===== config.mk =====
export PLATFORM = asap7
export DESIGN_NAME = sdc_wb_traffic_gen
export DESIGN_NICKNAME = d
export VERILOG_FILES = /design/src/rtl/sdc_wb_traffic_gen.sv
export SDC_FILE = /design/constraint.sdc
export NUM_CORES = 1
export LEC_CHECK = 0
export ABC_AREA = 1
export BUFFER_PORTS_ARGS = -buffer_cell BUFx2_ASAP7_75t_R
export CORE_ASPECT_RATIO = 1.75
export CORE_UTILIZATION = 40
export CORNER = TC
export CTS_CLUSTER_SIZE = 12
export DETAILED_ROUTE_END_ITERATION = 12
export PLACE_DENSITY = 0.61
export SYNTH_ARGS = -nofsm -noshare
export SYNTH_HDL_FRONTEND = slang
export SYNTH_SLANG_ARGS = --single-unit

===== constraint.sdc =====
# times in ps, capacitances in fF
create_clock -name wb_clk_i -period 475 [get_ports wb_clk_i]
set_input_delay 71.25 -clock wb_clk_i [delete_from_list [all_inputs] [get_ports wb_clk_i]]
set_output_delay 71.25 -clock wb_clk_i [all_outputs]
set_load 2 [all_outputs]

===== src/rtl/sdc_wb_traffic_gen.sv =====
// Traffic generator for sdc_controller self-test: replays a table of Wishbone
// slave accesses, answers the controller's DMA master port with a fixed ack
// latency, and drives pseudo-random SD card lines.
module sdc_wb_traffic_gen #(
  parameter int unsigned AW        = 8,
  parameter int unsigned DW        = 32,
  parameter int unsigned N_ENTRY   = 16,
  parameter logic [31:0] SEED      = 32'h0000_0001,
  parameter int unsigned TIMEOUT   = 255,
  parameter int unsigned M_ACK_LAT = 9,
  parameter int unsigned SD_HOLD   = 10,
  localparam int unsigned IW       = $clog2(N_ENTRY),
  localparam int unsigned NW       = IW + 1,
  localparam int unsigned SELW     = DW / 8
) (
  input  logic            wb_clk_i,
  input  logic            wb_rst_i,
  input  logic            start_i,
  input  logic [NW-1:0]   n_entry_i,
  input  logic [7:0]      passes_i,
  input  logic            tbl_we_i,
  input  logic [IW-1:0]   tbl_idx_i,
  input  logic [AW-1:0]   tbl_adr_i,
  input  logic            tbl_wr_i,
  output logic [AW-1:0]   wb_adr_o,
  output logic [DW-1:0]   wb_dat_o,
  output logic [SELW-1:0] wb_sel_o,
  output logic            wb_we_o,
  output logic            wb_cyc_o,
  output logic            wb_stb_o,
  input  logic [DW-1:0]   wb_dat_i,
  input  logic            wb_ack_i,
  input  logic            m_wb_cyc_i,
  input  logic            m_wb_stb_i,
  output logic            m_wb_ack_o,
  output logic [DW-1:0]   m_wb_dat_o,
  input  logic            sd_en_i,
  output logic [3:0]      sd_dat_o,
  output logic            sd_cmd_o,
  output logic            busy_o,
  output logic            done_o,
  output logic            timeout_o,
  output logic [15:0]     xfer_cnt_o,
  output logic [DW-1:0]   rd_sig_o
);

  localparam logic [31:0] LFSR_TAPS = 32'h8020_0003;
  localparam int unsigned TW        = $clog2(TIMEOUT + 2);
  localparam int unsigned MW        = $clog2(M_ACK_LAT + 2);
  localparam int unsigned SDW       = $clog2(SD_HOLD + 1);

  typedef enum logic [2:0] {
    S_IDLE,
    S_REQ,
    S_WAIT,
    S_GAP,
    S_DONE
  } state_e;

  // 32-bit Galois LFSR, right shift
  function automatic logic [31:0] lfsr_step(input logic [31:0] v);
    return v[0] ? ((v >> 1) ^ LFSR_TAPS) : (v >> 1);
  endfunction

  // Access table (not reset)
  logic [AW-1:0]      tbl_adr_q [N_ENTRY];
  logic [N_ENTRY-1:0] tbl_wr_q;

  state_e          state_q, state_d;
  logic [IW-1:0]   entry_q, entry_d;
  logic [7:0]      pass_q, pass_d;
  logic [NW-1:0]   n_entry_q, n_entry_d;
  logic [7:0]      passes_q, passes_d;
  logic [TW-1:0]   wait_q, wait_d;
  logic [31:0]     lfsr_s_q, lfsr_s_d;
  logic            cyc_q, cyc_d;
  logic            we_q, we_d;
  logic [AW-1:0]   adr_q, adr_d;
  logic [DW-1:0]   dat_q, dat_d;
  logic [SELW-1:0] sel_q, sel_d;
  logic            busy_q, busy_d;
  logic            done_q, done_d;
  logic            timeout_q, timeout_d;
  logic [15:0]     xfer_q, xfer_d;
  logic [DW-1:0]   rd_sig_q, rd_sig_d;

  logic            issue;
  logic [IW-1:0]   issue_idx;
  logic [NW-1:0]   entry_inc;
  logic [7:0]      pass_inc;

  logic [MW-1:0]   m_cnt_q, m_cnt_d;
  logic            m_ack_q, m_ack_d;
  logic [31:0]     m_lfsr_q, m_lfsr_d;

  logic [SDW-1:0]  sd_cnt_q, sd_cnt_d;
  logic [31:0]     sd_lfsr_q, sd_lfsr_d;
  logic [31:0]     sd_next;
  logic [3:0]      sd_dat_q, sd_dat_d;
  logic            sd_cmd_q, sd_cmd_d;

  assign entry_inc = NW'(entry_q) + NW'(1);
  assign pass_inc  = pass_q + 8'd1;
  assign sd_next   = lfsr_step(sd_lfsr_q);

  // Table programming, accepted only while idle
  always_ff @(posedge wb_clk_i) begin
    if (tbl_we_i && (state_q == S_IDLE)) begin
      tbl_adr_q[tbl_idx_i] <= tbl_adr_i;
      tbl_wr_q[tbl_idx_i]  <= tbl_wr_i;
    end
  end

  // Sequencer next-state and registered-output logic
  always_comb begin
    state_d   = state_q;
    entry_d   = entry_q;
    pass_d    = pass_q;
    n_entry_d = n_entry_q;
    passes_d  = passes_q;
    wait_d    = wait_q;
    lfsr_s_d  = lfsr_s_q;
    cyc_d     = cyc_q;
    we_d      = we_q;
    adr_d     = adr_q;
    dat_d     = dat_q;
    sel_d     = sel_q;
    done_d    = 1'b0;
    timeout_d = timeout_q;
    xfer_d    = xfer_q;
    rd_sig_d  = rd_sig_q;
    issue     = 1'b0;
    issue_idx = '0;

    case (state_q)
      S_IDLE: begin
        if (start_i) begin
          entry_d   = '0;
          pass_d    = '0;
          timeout_d = 1'b0;
          xfer_d    = '0;
          rd_sig_d  = '0;
          n_entry_d = (n_entry_i > NW'(N_ENTRY)) ? NW'(N_ENTRY) : n_entry_i;
          passes_d  = passes_i;
          if ((n_entry_i == '0) || (passes_i == '0)) begin
            state_d = S_DONE;
            done_d  = 1'b1;
          end else begin
            issue = 1'b1;
          end
        end
      end
      S_REQ: begin
        state_d = S_WAIT;
        wait_d  = TW'(1);
      end
      S_WAIT: begin
        if (wb_ack_i) begin
          cyc_d   = 1'b0;
          we_d    = 1'b0;
          sel_d   = '0;
          state_d = S_GAP;
          if (xfer_q != 16'hFFFF) xfer_d = xfer_q + 16'd1;
          if (we_q) lfsr_s_d = lfsr_step(lfsr_s_q);
          else      rd_sig_d = {rd_sig_q[DW-2:0], rd_sig_q[DW-1]} ^ wb_dat_i;
        end else if (wait_q == TW'(TIMEOUT)) begin
          cyc_d     = 1'b0;
          we_d      = 1'b0;
          sel_d     = '0;
          timeout_d = 1'b1;
          state_d   = S_GAP;
        end else begin
          wait_d = wait_q + 1'b1;
        end
      end
      S_GAP: begin
        if (entry_inc == n_entry_q) begin
          entry_d = '0;
          if (pass_inc == passes_q) begin
            state_d = S_DONE;
            done_d  = 1'b1;
          end else begin
            pass_d = pass_inc;
            issue  = 1'b1;
          end
        end else begin
          entry_d   = entry_inc[IW-1:0];
          issue_idx = entry_inc[IW-1:0];
          issue     = 1'b1;
        end
      end
      S_DONE: begin
        state_d = S_IDLE;
      end
      default: begin
        state_d = S_IDLE;
      end
    endcase

    if (issue) begin
      state_d = S_REQ;
      cyc_d   = 1'b1;
      adr_d   = tbl_adr_q[issue_idx];
      we_d    = tbl_wr_q[issue_idx];
      dat_d   = lfsr_s_q[DW-1:0];
      sel_d   = '1;
      wait_d  = '0;
    end

    busy_d = (state_d != S_IDLE);
  end

  // Sequencer state register
  always_ff @(posedge wb_clk_i or negedge wb_rst_i) begin
    if (!wb_rst_i) begin
      state_q   <= S_IDLE;
      entry_q   <= '0;
      pass_q    <= '0;
      n_entry_q <= '0;
      passes_q  <= '0;
      wait_q    <= '0;
      lfsr_s_q  <= SEED;
      cyc_q     <= 1'b0;
      we_q      <= 1'b0;
      adr_q     <= '0;
      dat_q     <= '0;
      sel_q     <= '0;
      busy_q    <= 1'b0;
      done_q    <= 1'b0;
      timeout_q <= 1'b0;
      xfer_q    <= '0;
      rd_sig_q  <= '0;
    end else begin
      state_q   <= state_d;
      entry_q   <= entry_d;
      pass_q    <= pass_d;
      n_entry_q <= n_entry_d;
      passes_q  <= passes_d;
      wait_q    <= wait_d;
      lfsr_s_q  <= lfsr_s_d;
      cyc_q     <= cyc_d;
      we_q      <= we_d;
      adr_q     <= adr_d;
      dat_q     <= dat_d;
      sel_q     <= sel_d;
      busy_q    <= busy_d;
      done_q    <= done_d;
      timeout_q <= timeout_d;
      xfer_q    <= xfer_d;
      rd_sig_q  <= rd_sig_d;
    end
  end

  // DMA master responder: ack after M_ACK_LAT+1 strobed cycles, data steps after each ack
  always_comb begin
    m_cnt_d  = m_cnt_q;
    m_ack_d  = 1'b0;
    m_lfsr_d = m_lfsr_q;
    if (m_ack_q) m_lfsr_d = lfsr_step(m_lfsr_q);
    if (m_wb_cyc_i && m_wb_stb_i) begin
      if (m_cnt_q == MW'(M_ACK_LAT)) begin
        m_ack_d = 1'b1;
        m_cnt_d = '0;
      end else begin
        m_cnt_d = m_cnt_q + 1'b1;
      end
    end else begin
      m_cnt_d = '0;
    end
  end

  // SD line driver: new random value every SD_HOLD cycles, idle lines when disabled
  always_comb begin
    sd_cnt_d  = sd_cnt_q;
    sd_lfsr_d = sd_lfsr_q;
    sd_dat_d  = sd_dat_q;
    sd_cmd_d  = sd_cmd_q;
    if (sd_en_i) begin
      if (sd_cnt_q == SDW'(SD_HOLD - 1)) begin
        sd_cnt_d  = '0;
        sd_lfsr_d = sd_next;
        sd_dat_d  = sd_next[3:0];
        sd_cmd_d  = sd_next[4];
      end else begin
        sd_cnt_d = sd_cnt_q + 1'b1;
      end
    end else begin
      sd_cnt_d = '0;
      sd_dat_d = 4'hF;
      sd_cmd_d = 1'b1;
    end
  end

  // Master responder and SD driver registers
  always_ff @(posedge wb_clk_i or negedge wb_rst_i) begin
    if (!wb_rst_i) begin
      m_cnt_q   <= '0;
      m_ack_q   <= 1'b0;
      m_lfsr_q  <= SEED;
      sd_cnt_q  <= '0;
      sd_lfsr_q <= SEED;
      sd_dat_q  <= 4'hF;
      sd_cmd_q  <= 1'b1;
    end else begin
      m_cnt_q   <= m_cnt_d;
      m_ack_q   <= m_ack_d;
      m_lfsr_q  <= m_lfsr_d;
      sd_cnt_q  <= sd_cnt_d;
      sd_lfsr_q <= sd_lfsr_d;
      sd_dat_q  <= sd_dat_d;
      sd_cmd_q  <= sd_cmd_d;
    end
  end

  assign wb_adr_o   = adr_q;
  assign wb_dat_o   = dat_q;
  assign wb_sel_o   = sel_q;
  assign wb_we_o    = we_q;
  assign wb_cyc_o   = cyc_q;
  assign wb_stb_o   = cyc_q;
  assign m_wb_ack_o = m_ack_q;
  assign m_wb_dat_o = m_lfsr_q[DW-1:0];
  assign sd_dat_o   = sd_dat_q;
  assign sd_cmd_o   = sd_cmd_q;
  assign busy_o     = busy_q;
  assign done_o     = done_q;
  assign timeout_o  = timeout_q;
  assign xfer_cnt_o = xfer_q;
  assign rd_sig_o   = rd_sig_q;

endmodule

==> flow_summary_export.csv, run 1 <==
group,metric,value,unit
floorplan,die_w,21.9,um
worst_setup_path,rr_endpoint,"wb_adr_o[6]",
yosys,yosys-top-cells-area,"DFFASRHQNx1 (33%), DFFHQNx1 (15%), AO21x1 (8.4%)",
detailed_routing,antenna_left,0,
yosys,seq_area_frac_synth,0.478,
cells_and_area,drive_above_1_share,0.202,
worst_setup_path,path_class,"register to register",
yosys,syn-cell-area,277,um^2
timing,finalWorstSetupSlack,17.6,ps
yosys,yosys.area.top_type,"DFFASRHQNx1",
timing,final-hold-violation-count,0,
placed_design,hpwl,4260,um
detailed_routing,drtIter0Drc,393,
cts,htree_levels,2,
floorplan,die-area,807,um^2
run_status,status,"finished clean",
power,vdd_drop_max,0.00499,V
timing,max_slew_margin,0.336,
detailed_routing,first_pass_iters,4,
cts,cts.sink_count,383,
global_route,gr-total-overflow,0,
placed_design,portBuffers,201,
cts,cts_buffer_depth,3,
timing,max_freq,2.19,GHz
detailed_routing,routedWlPerCell,2.17,um
worst_setup_path,cp-end-kind,"register",
yosys,synth_cells,2034,
worst_setup_path,crit_required,545,ps
yosys,async_flop_share,0.624,
floorplan,core,687,um^2
floorplan,initial_core_util,0.404,
cells_and_area,num-nets-final,2499,
global_route,grt_pass1_vias,17033,
cells_and_area,fin_util,0.463,
floorplan,boundaryPins,202,
timing,rsz0062_at_grt,"false",
floorplan,fp-row-count,128,
global_route,grt_start_max_net_pins,87,
yosys,synth_flop_cell,"DFFASRHQNx1",
cells_and_area,syn_to_final_growth,14.6,%
yosys,ys_seq_elements,383,
global_route,grt_pass1_wl,9120,um
yosys,synth_cell_types,36,
cells_and_area,fill_cells,3522,
power,swShare,0.372,
hold_path,hold_class,"input port to register",
timing,fin_crit_sh,0.963,
timing,worstMarginPinSlew,212,ps
timing,fin_tns_setup,0,ps
detailed_routing,via_per_inst,6.77,
hold_path,min_path_cells,3,
cts,clock_latency,95,ps
worst_setup_path,reg2reg_from,"entry_q[0]",
power,clkPwrFrac,0.208,
worst_setup_path,rrSetupSlack,18,ps
cells_and_area,diodes,0,
power,p_leak,241,nW
floorplan,die_h,36.8,um
worst_setup_path,cp_max_fo,38,
hold_path,min_from,"wb_dat_i[5]",
global_route,grt_usage,0.0872,
yosys,synth_most_common_cell,"INVx1",
detailed_routing,via_count,18288,
placed_design,place_ws,34.3,ps
power,seqPwrFrac,0.385,
cts,numCtsBuffers,37,
worst_setup_path,critPathArrivalTime,527,ps
power,pwr-share-comb,0.407,
placed_design,routabilityCongestion,0.562,
worst_setup_path,reg2regPathDepth,14,
yosys,synth_area_per_cell,0.136,um^2
timing,finalCriticalPeriod,457,ps
cts,clk_pin_slew,12,ps
yosys,yosysTopAreaCellShare,0.327,
hold_path,hold_end,"rd_sig_o[5]",
detailed_routing,route.detailed.drc,0,
power,switchingPower,1.60,mW
timing,setup_viol,0,
yosys,yosys_warnings,1,
detailed_routing,routed_wl,5860,um
timing,report.final.slew_viol_count,0,
yosys,ys_top_cells_by_count,"INVx1 (290), AO21x1 (265), NOR2x1 (246)",
cts,cts_tree,"built",
timing,clock_skew,9.82,ps
cts,clock-root-buffer,"BUFx8",
power,p_per_area,13600,nW/um^2
job,drv_cap,0,
power,internal_power,2.71,mW
worst_setup_path,cp-start-kind,"register",
==> layout by cell type, fill, tap and decap left out, types with 2 or more instances in the layout <==
cell / instances
AND5x1: 2
BUFx6f: 8
OR4x1: 4
NOR2x1: 246
BUFx2: 226
NAND3x1: 15
AND4x1: 2
NAND2x1: 213
NOR3x1: 9
BUFx10: 3
OR3x1: 28
OAI21x1: 87
NOR2x2: 3
BUFx3: 19
AOI211x1: 9
CKINVDCx11: 2
AOI21x1: 119
BUFx8: 5
AO22x1: 8
DFFHQNx1: 144
XNOR2x2: 6
AND2x2: 24
OAI22x1: 7
TIEHIx1: 239
BUFx16f: 32
AOI22x1: 4
INVx1: 290
XOR2x2: 27
OA21x2: 131
AND3x1: 20
DFFASRHQNx1: 239
AO21x1: 264
==> area by class of cell <==
class | count | area [um^2] | share of cell area
sequential | 383 | 133 | 0.417
tie | 239 | 10.5 | 0.0329
clock inverter | 3 | 0.904 | 0.00284
multi-input combinational | 1234 | 122 | 0.385
inverter | 292 | 12.8 | 0.0404
timing repair buffer | 246 | 19.2 | 0.0604
clock buffer | 47 | 11.9 | 0.0373
tap | 256 | 7.46 | 0.0235
==> cells by family after synthesis <==
kind of cell | count (synthesis) | synth area share
DFF | 383 | 0.478
AOI/OAI and AO/OA | 632 | 0.235
buffers and inverters | 416 | 0.0803
and+or+nand+nor | 568 | 0.187
xor gates and xnor gates | 34 | 0.0197
other | 1 | 0.000158
==> power groups by stage <==
stage,clock [mW],sequential [mW],combinational [mW]
final,0.898,1.66,1.75
after global routing,0.941,1.68,1.85
after CTS,0.911,1.67,1.76
after detailed placement,0,1.68,1.75
after global placement,0,1.68,1.74
after floorplan,0,1.65,1.48
==> timing repair <==
item	4_1_cts	5_1_grt
hold buffers	15	1
gates resized for setup	0	0
endpoints found under the hold margin	51	10
setup buffers	0	0
==> worst max path at each step <==
stage	from	endpoint	slack, ps	cells past startpoint
4_1_cts	entry_q[0]	wb_adr_o[7]	32	13
5_1_grt	entry_q[0]	wb_adr_o[6]	6	14
2_1_floorplan	entry_q[0]	wb_adr_o[1]	60	14
3_5_place_dp	entry_q[0]	wb_we_o	34	13
6_report	entry_q[0]	wb_adr_o[6]	18	14
3_3_place_gp	entry_q[0]	wb_we_o	39	13
==> worst max-delay path, cell delays in order, from the launching register on <==
cell and delay [ps]:
DFFASRHQNx1 75, BUFx3 41, INVx1 19, NAND2x1 17, OAI21x1 16, NAND3x1 21
NAND3x1 18, OAI21x1 31, NOR2x2 18, BUFx6f 28, NAND2x1 38, AOI21x1 17
NAND2x1 19, AOI21x1 12, AOI21x1 15
==> per-stage QoR <==
| step | hold slack [ps] | std cells | instance area [um^2] | power, mW |
|---|---|---|---|---|
| after floorplan | 44.6 | 2272 | 288 | 3.13 |
| after global placement | 54.8 | 2634 | 304 | 3.43 |
| after detailed placement | 56.6 | 2634 | 304 | 3.44 |
| after CTS | 1.29 | 2699 | 318 | 4.34 |
| after global routing | 0.767 | 2700 | 318 | 4.47 |
| final | 7.96 | 2700 | 318 | 4.31 |
==> state kept, by name, indices dropped and copies added, names as in the netlist, 9 cells and up <==
register / flops
tbl_adr_q: 128
lfsr_s_q: 32
m_wb_dat_o: 32
rd_sig_o: 32
sd_lfsr_q: 32
wb_dat_o: 32
tbl_wr_q: 16
xfer_cnt_o: 16
wait_q: 9
==> metal layers <==
| layer | global-route usage | wire length, um | vias up |
|---|---|---|---|
| M7 | 0 | 0 | - |
| M6 | 0 | 0 | 0 |
| M5 | 0.0187 | 149 | 0 |
| M4 | 0.0185 | 387 | 110 |
| M3 | 0.194 | 3120 | 721 |
| M2 | 0.191 | 2210 | 10452 |
| M1 | - | - | 7005 |
Power figures use the tool's default switching activity.
==> run 2, diff against run 1 <==
- CORE_MARGIN: not set -> 1.2
- PLACE_DENSITY: 0.61 -> 0.64
- clock period: 475 -> 410 ps (I/O delays scaled with it)
==> flow_summary_export.csv, run 2 (synthesized netlist as in run 1, its figures left out) <==
group,metric,value,unit
run_status,status,"finished clean",
job,drv_cap,0,
power,switchingPower,1.89,mW
detailed_routing,via_count,18645,
detailed_routing,via_per_inst,6.67,
power,vdd_drop_max,0.00680,V
power,seqPwrFrac,0.373,
timing,rsz0062_at_grt,"true",
timing,max_slew_margin,0.598,
detailed_routing,antenna_left,0,
cells_and_area,final_cell_mix,"INVx1 (288), AO21x1 (264), BUFx2 (263), NOR2x1 (240)",
global_route,gr-total-overflow,0,
timing,report.final.slew_viol_count,0,
cts,clock_latency,92,ps
timing,fin_crit_sh,0.995,
cells_and_area,drive_above_1_share,0.236,
timing,worstMarginPinSlew,129,ps
worst_setup_path,cp-end-kind,"register",
worst_setup_path,cp_max_fo,23,
global_route,grt_pass1_wl,9450,um
cts,clock-root-buffer,"BUFx8",
placed_design,placed_area,308,um^2
detailed_routing,route.detailed.drc,0,
cts,clk_pin_slew,12,ps
cts,htree_levels,2,
cells_and_area,final_common_cell,"INVx1",
detailed_routing,drtIter0Drc,334,
detailed_routing,first_pass_iters,4,
worst_setup_path,crit_required,477,ps
cells_and_area,largest_reg_flops,128,
hold_path,hold_class,"input port to asynchronous set/reset pin",
cells_and_area,regMostFlops,"tbl_adr_q",
floorplan,die_h,37.2,um
worst_setup_path,critPathArrivalTime,475,ps
cts,cts_buffer_depth,3,
timing,clock_skew,9.39,ps
cts,cts_tree,"built",
global_route,grt_usage,0.0865,
power,clkPwrFrac,0.207,
cells_and_area,diodes,0,
floorplan,fp-row-count,128,
global_route,grt_pass1_vias,17430,
timing,setup_viol,0,
cells_and_area,fin_util,0.478,
power,pwr-share-comb,0.420,
power,swShare,0.366,
timing,finalWorstSetupSlack,2.25,ps
cells_and_area,fill_cells,3456,
worst_setup_path,path_class,"register to register",
cells_and_area,syn_to_final_growth,18.1,%
timing,finalCriticalPeriod,408,ps
placed_design,routabilityCongestion,0.588,
detailed_routing,routedWlPerCell,2.18,um
cts,cts.sink_count,383,
power,internal_power,3.28,mW
detailed_routing,routed_wl,6090,um
power,p_per_area,15800,nW/um^2
floorplan,core,685,um^2
power,total_power,5.17,mW
placed_design,portBuffers,201,
timing,fin_tns_setup,0,ps
cts,numCtsBuffers,37,
floorplan,boundaryPins,202,
power,p_leak,258,nW
floorplan,die-area,830,um^2
placed_design,hpwl,4510,um
floorplan,initial_core_util,0.405,
timing,final-hold-violation-count,0,
cells_and_area,num-nets-final,2590,
cells_and_area,final_design_area_no_fill,327,um^2
worst_setup_path,cp-start-kind,"register",
floorplan,die_w,22.3,um
placed_design,place_ws,5.58,ps
global_route,grt_start_max_net_pins,63,
timing,max_freq,2.45,GHz
## run 2: changes by cell type in the layout (fill, tap and decap cells not counted), moves of 3 or more
cell / before / now
BUFx4f: 0 / 3
BUFx16f: 32 / 36
BUFx2: 226 / 263
BUFx10: 3 / 0
BUFx3: 19 / 63
BUFx6f: 8 / 19
NOR2x1: 246 / 240
NOR2x2: 3 / 9
## run 2: area by class of cell
cell class              count  area (um^2)  share of cell area
clock inverters             1        0.146            0.000445
repair buffers            337         28.1              0.0857
inverters                 292         12.9              0.0394
well taps                 256         7.46              0.0228
flip-flops and latches    383          133               0.405
tie cells                 239         10.5              0.0319
clock buffers              54         12.9              0.0393
multi-input cells        1234          123               0.376
## run 2: per-stage QoR
stage	hold WS [ps]	cells
after floorplan	34.8	2272
after global placement	55.0	2677
final	3.70	2796
after global routing	1.05	2796
after CTS	1.56	2779
after detailed placement	56.4	2677
## run 2: worst paths after layout
kind | endpoint | cells after the start | start | slack (ps)
max in group asynchronous | rd_sig_o[20] | 4 | wb_rst_i | 287
min in group wb_clk_i | rd_sig_o[14] | 3 | wb_dat_i[14] | 6
worst min register to register | sd_lfsr_q[12] | 1 | sd_lfsr_q[13] | 50
worst max-delay path | wb_adr_o[7] | 13 | entry_q[1] | 2
worst min-delay path | wb_dat_o[25] | 3 | wb_rst_i | 4
worst max register to register | wb_adr_o[7] | 13 | entry_q[1] | 2
## run 2: repair_timing
action | 4_1_cts | 5_1_grt
gates resized for setup | 0 | 21
endpoints found under the hold margin | 100 | 0
hold buffers | 47 | 0
setup buffers | 0 | 13
setup endpoints to repair | 0 | 35
## run 2: power groups by stage
stage | Sequential [mW] | Combinational [mW] | Clock, mW
floorplan | 1.91 | 1.71 | 0
global placement | 1.95 | 2.07 | 0
detailed placement | 1.95 | 2.09 | 0
CTS | 1.93 | 2.11 | 1.08
global route | 1.95 | 2.29 | 1.12
finish | 1.93 | 2.17 | 1.07
## run 2: per-layer routing
| layer | global-route usage | routed length [um] | up-vias |
|---|---|---|---|
| M1 | - | - | 7192 |
| M7 | 0 | 0 | - |
| M6 | 0 | 0 | 0 |
| M3 | 0.201 | 3380 | 796 |
| M4 | 0.0182 | 415 | 120 |
| M5 | 0.0167 | 139 | 0 |
| M2 | 0.180 | 2160 | 10537 |
## run 2: critical path, stage by stage, from the launching register on
cell and delay (ps):
DFFASRHQNx1 74, NOR2x2 26, XOR2x2 35, XOR2x2 38, NAND2x2 13, INVx1 12, AOI21x1 14, NAND2x1 28
BUFx6f 36, BUFx3 34, NOR2x1 14, OAI21x1 17, NAND2x1 12, AOI21x1 12
==> run 3, diff against run 2 <==
- BUFFER_PORTS_ARGS: -buffer_cell BUFx2_ASAP7_75t_R -> -buffer_cell BUFx4_ASAP7_75t_R
- CORE_ASPECT_RATIO: 1.75 -> 0.75
==> flow_summary_export.csv, run 3 (synthesized netlist as in run 1, its figures left out) <==
group,metric,value,unit
global_route,grt_usage,0.0847,
global_route,grt_pass1_wl,9180,um
cells_and_area,regMostFlops,"tbl_adr_q",
detailed_routing,drt-m2-wl,2600,um
floorplan,core,680,um^2
timing,max_freq,2.25,GHz
floorplan,die-area,827,um^2
floorplan,boundaryPins,202,
power,p_leak,274,nW
detailed_routing,first_pass_iters,4,
timing,clock_skew,7.99,ps
detailed_routing,drtIter0Drc,436,
timing,rsz0062_at_grt,"true",
timing,holdWs,6.07,ps
cts,clock_latency,90,ps
global_route,gr-total-overflow,0,
cells_and_area,syn_to_final_growth,19.8,%
worst_setup_path,crit_path_max_incr_delay,69,ps
cts,cts.sink_count,383,
timing,finalWorstSetupSlack,-33.7,ps
cts,htree_levels,2,
cells_and_area,final_cell_mix,"INVx1 (286), AO21x1 (264), DFFASRHQNx1 (239), TIEHIx1 (239), NOR2x1 (218)",
placed_design,routabilityCongestion,0.545,
cells_and_area,num-nets-final,2559,
placed_design,dp_cells,2614,
cells_and_area,stdcell_count,2715,
run_status,failed_checks,"setup timing",
worst_setup_path,crit_required,477,ps
cells_and_area,drive_above_1_share,0.240,
worst_setup_path,cp_cell_sequence,"BUFx3, XNOR2x2, XOR2x1, NOR2x1, NAND2x1, OAI21x1, NOR2x2, BUFx12f, NAND2x1, AOI21x1, NAND2x1, AOI21x1, AOI21x1",
power,vdd_drop_max,0.00695,V
detailed_routing,routed_wl,6090,um
placed_design,portBuffers,201,
cells_and_area,largest_reg_flops,128,
floorplan,die_w,32.8,um
floorplan,fp-row-count,83,
detailed_routing,route.detailed.drc,0,
power,total_power,5.31,mW
worst_setup_path,cp-start-kind,"register",
cells_and_area,diodes,0,
worst_setup_path,critPathArrivalTime,510,ps
cts,clock-root-buffer,"BUFx8",
cells_and_area,fill_cells,3425,
job,drv_cap,0,
placed_design,hpwl,4170,um
cells_and_area,final_common_cell,"INVx1",
detailed_routing,antenna_left,0,
timing,report.final.slew_viol_count,0,
timing,fin_crit_sh,1.08,
detailed_routing,routedWlPerCell,2.24,um
timing,worstMarginPinSlew,175,ps
detailed_routing,m4RoutedLength,529,um
floorplan,die_h,25.2,um
worst_setup_path,cp_max_fo,41,
power,p_per_area,16000,nW/um^2
worst_setup_path,path_class,"register to register",
global_route,grt_pass1_vias,16660,
cts,numCtsBuffers,37,
run_status,status,"finished with violations",
timing,fin_tns_setup,-191,ps
timing,max_slew_margin,0.454,
cts,cts_tree,"built",
detailed_routing,wl_m3,2760,um
global_route,grt_start_max_net_pins,76,
hold_path,hold_class,"input port to register",
timing,setup_viol,7,
timing,finalCriticalPeriod,444,ps
detailed_routing,via_per_inst,7.02,
detailed_routing,via_count,19069,
worst_setup_path,cpMaxStageDelayCell,"DFFASRHQNx1",
timing,final-hold-violation-count,0,
floorplan,initial_core_util,0.408,
cts,cts_buffer_depth,3,
worst_setup_path,cp-end-kind,"register",
cts,clk_pin_slew,12,ps
run 3: power by group:
part	internal [mW]	switching, mW	leakage (nW)
Clock	0.610	0.422	18.7
Sequential	1.66	0.290	71.7
Combinational	1.10	1.22	184
run 3: timing repair:
item | 4_1_cts | 5_1_grt
pin swaps | 0 | 20
endpoints found under the hold margin | 83 | 3
cloned | 0 | 12
hold buffers | 17 | 3
resized for setup | 0 | 72
setup buffers | 2 | 14
setup endpoints to repair | 8 | 51
run 3: worst paths after layout:
kind,startpoint,slack (ps),cells after the start,endpoint
worst max-delay path,entry_q[0],-34,13,wb_adr_o[3]
worst min-delay path,n_entry_i[3],6,2,n_entry_q[3]
worst max register to register,entry_q[0],-34,13,wb_adr_o[3]
worst min register to register,sd_lfsr_q[23],53,1,sd_lfsr_q[22]
max in group asynchronous,wb_rst_i,270,4,wb_dat_o[21]
min in group asynchronous,wb_rst_i,11,3,sd_lfsr_q[19]
run 3: worst max-delay path: cells and delay by family, from the launching register on:
| family | cells | cell delay, ps |
|---|---|---|
| buffers and inverters | 2 | 56 |
| AND/OR/NAND/NOR | 5 | 109 |
| AO/OA/AOI/OAI | 4 | 75 |
| XOR/XNOR | 2 | 65 |
| flip-flops | 1 | 69 |
run 3: layer usage:
layer  global-route usage  share of wire  up-vias
M1                      -              -     7127
M2                  0.222           0.43    10726
M3                  0.157           0.45      999
M4                 0.0194          0.087      217
M5                 0.0186          0.033        0
M6                      0              0        0
M7                      0              0        -
run 3: layout make-up:
| type | count | area, um^2 | area share |
|---|---|---|---|
| repair buffers | 306 | 33.0 | 0.0993 |
| clock buffers | 53 | 12.3 | 0.0370 |
| tie cells | 239 | 10.5 | 0.0315 |
| multi-input cells | 1234 | 125 | 0.376 |
| flip-flops and latches | 383 | 133 | 0.399 |
| well taps | 208 | 6.07 | 0.0182 |
| inverters | 292 | 12.9 | 0.0389 |
run 3: per-stage QoR:
stage	setup slack, ps	utilization	area [um^2]
after floorplan	3.02	-	288
after global placement	0.115	0.458	311
after detailed placement	-8.26	0.458	311
after CTS	2.40	0.478	325
after global routing	-33.9	0.489	332
final	-33.7	0.489	332
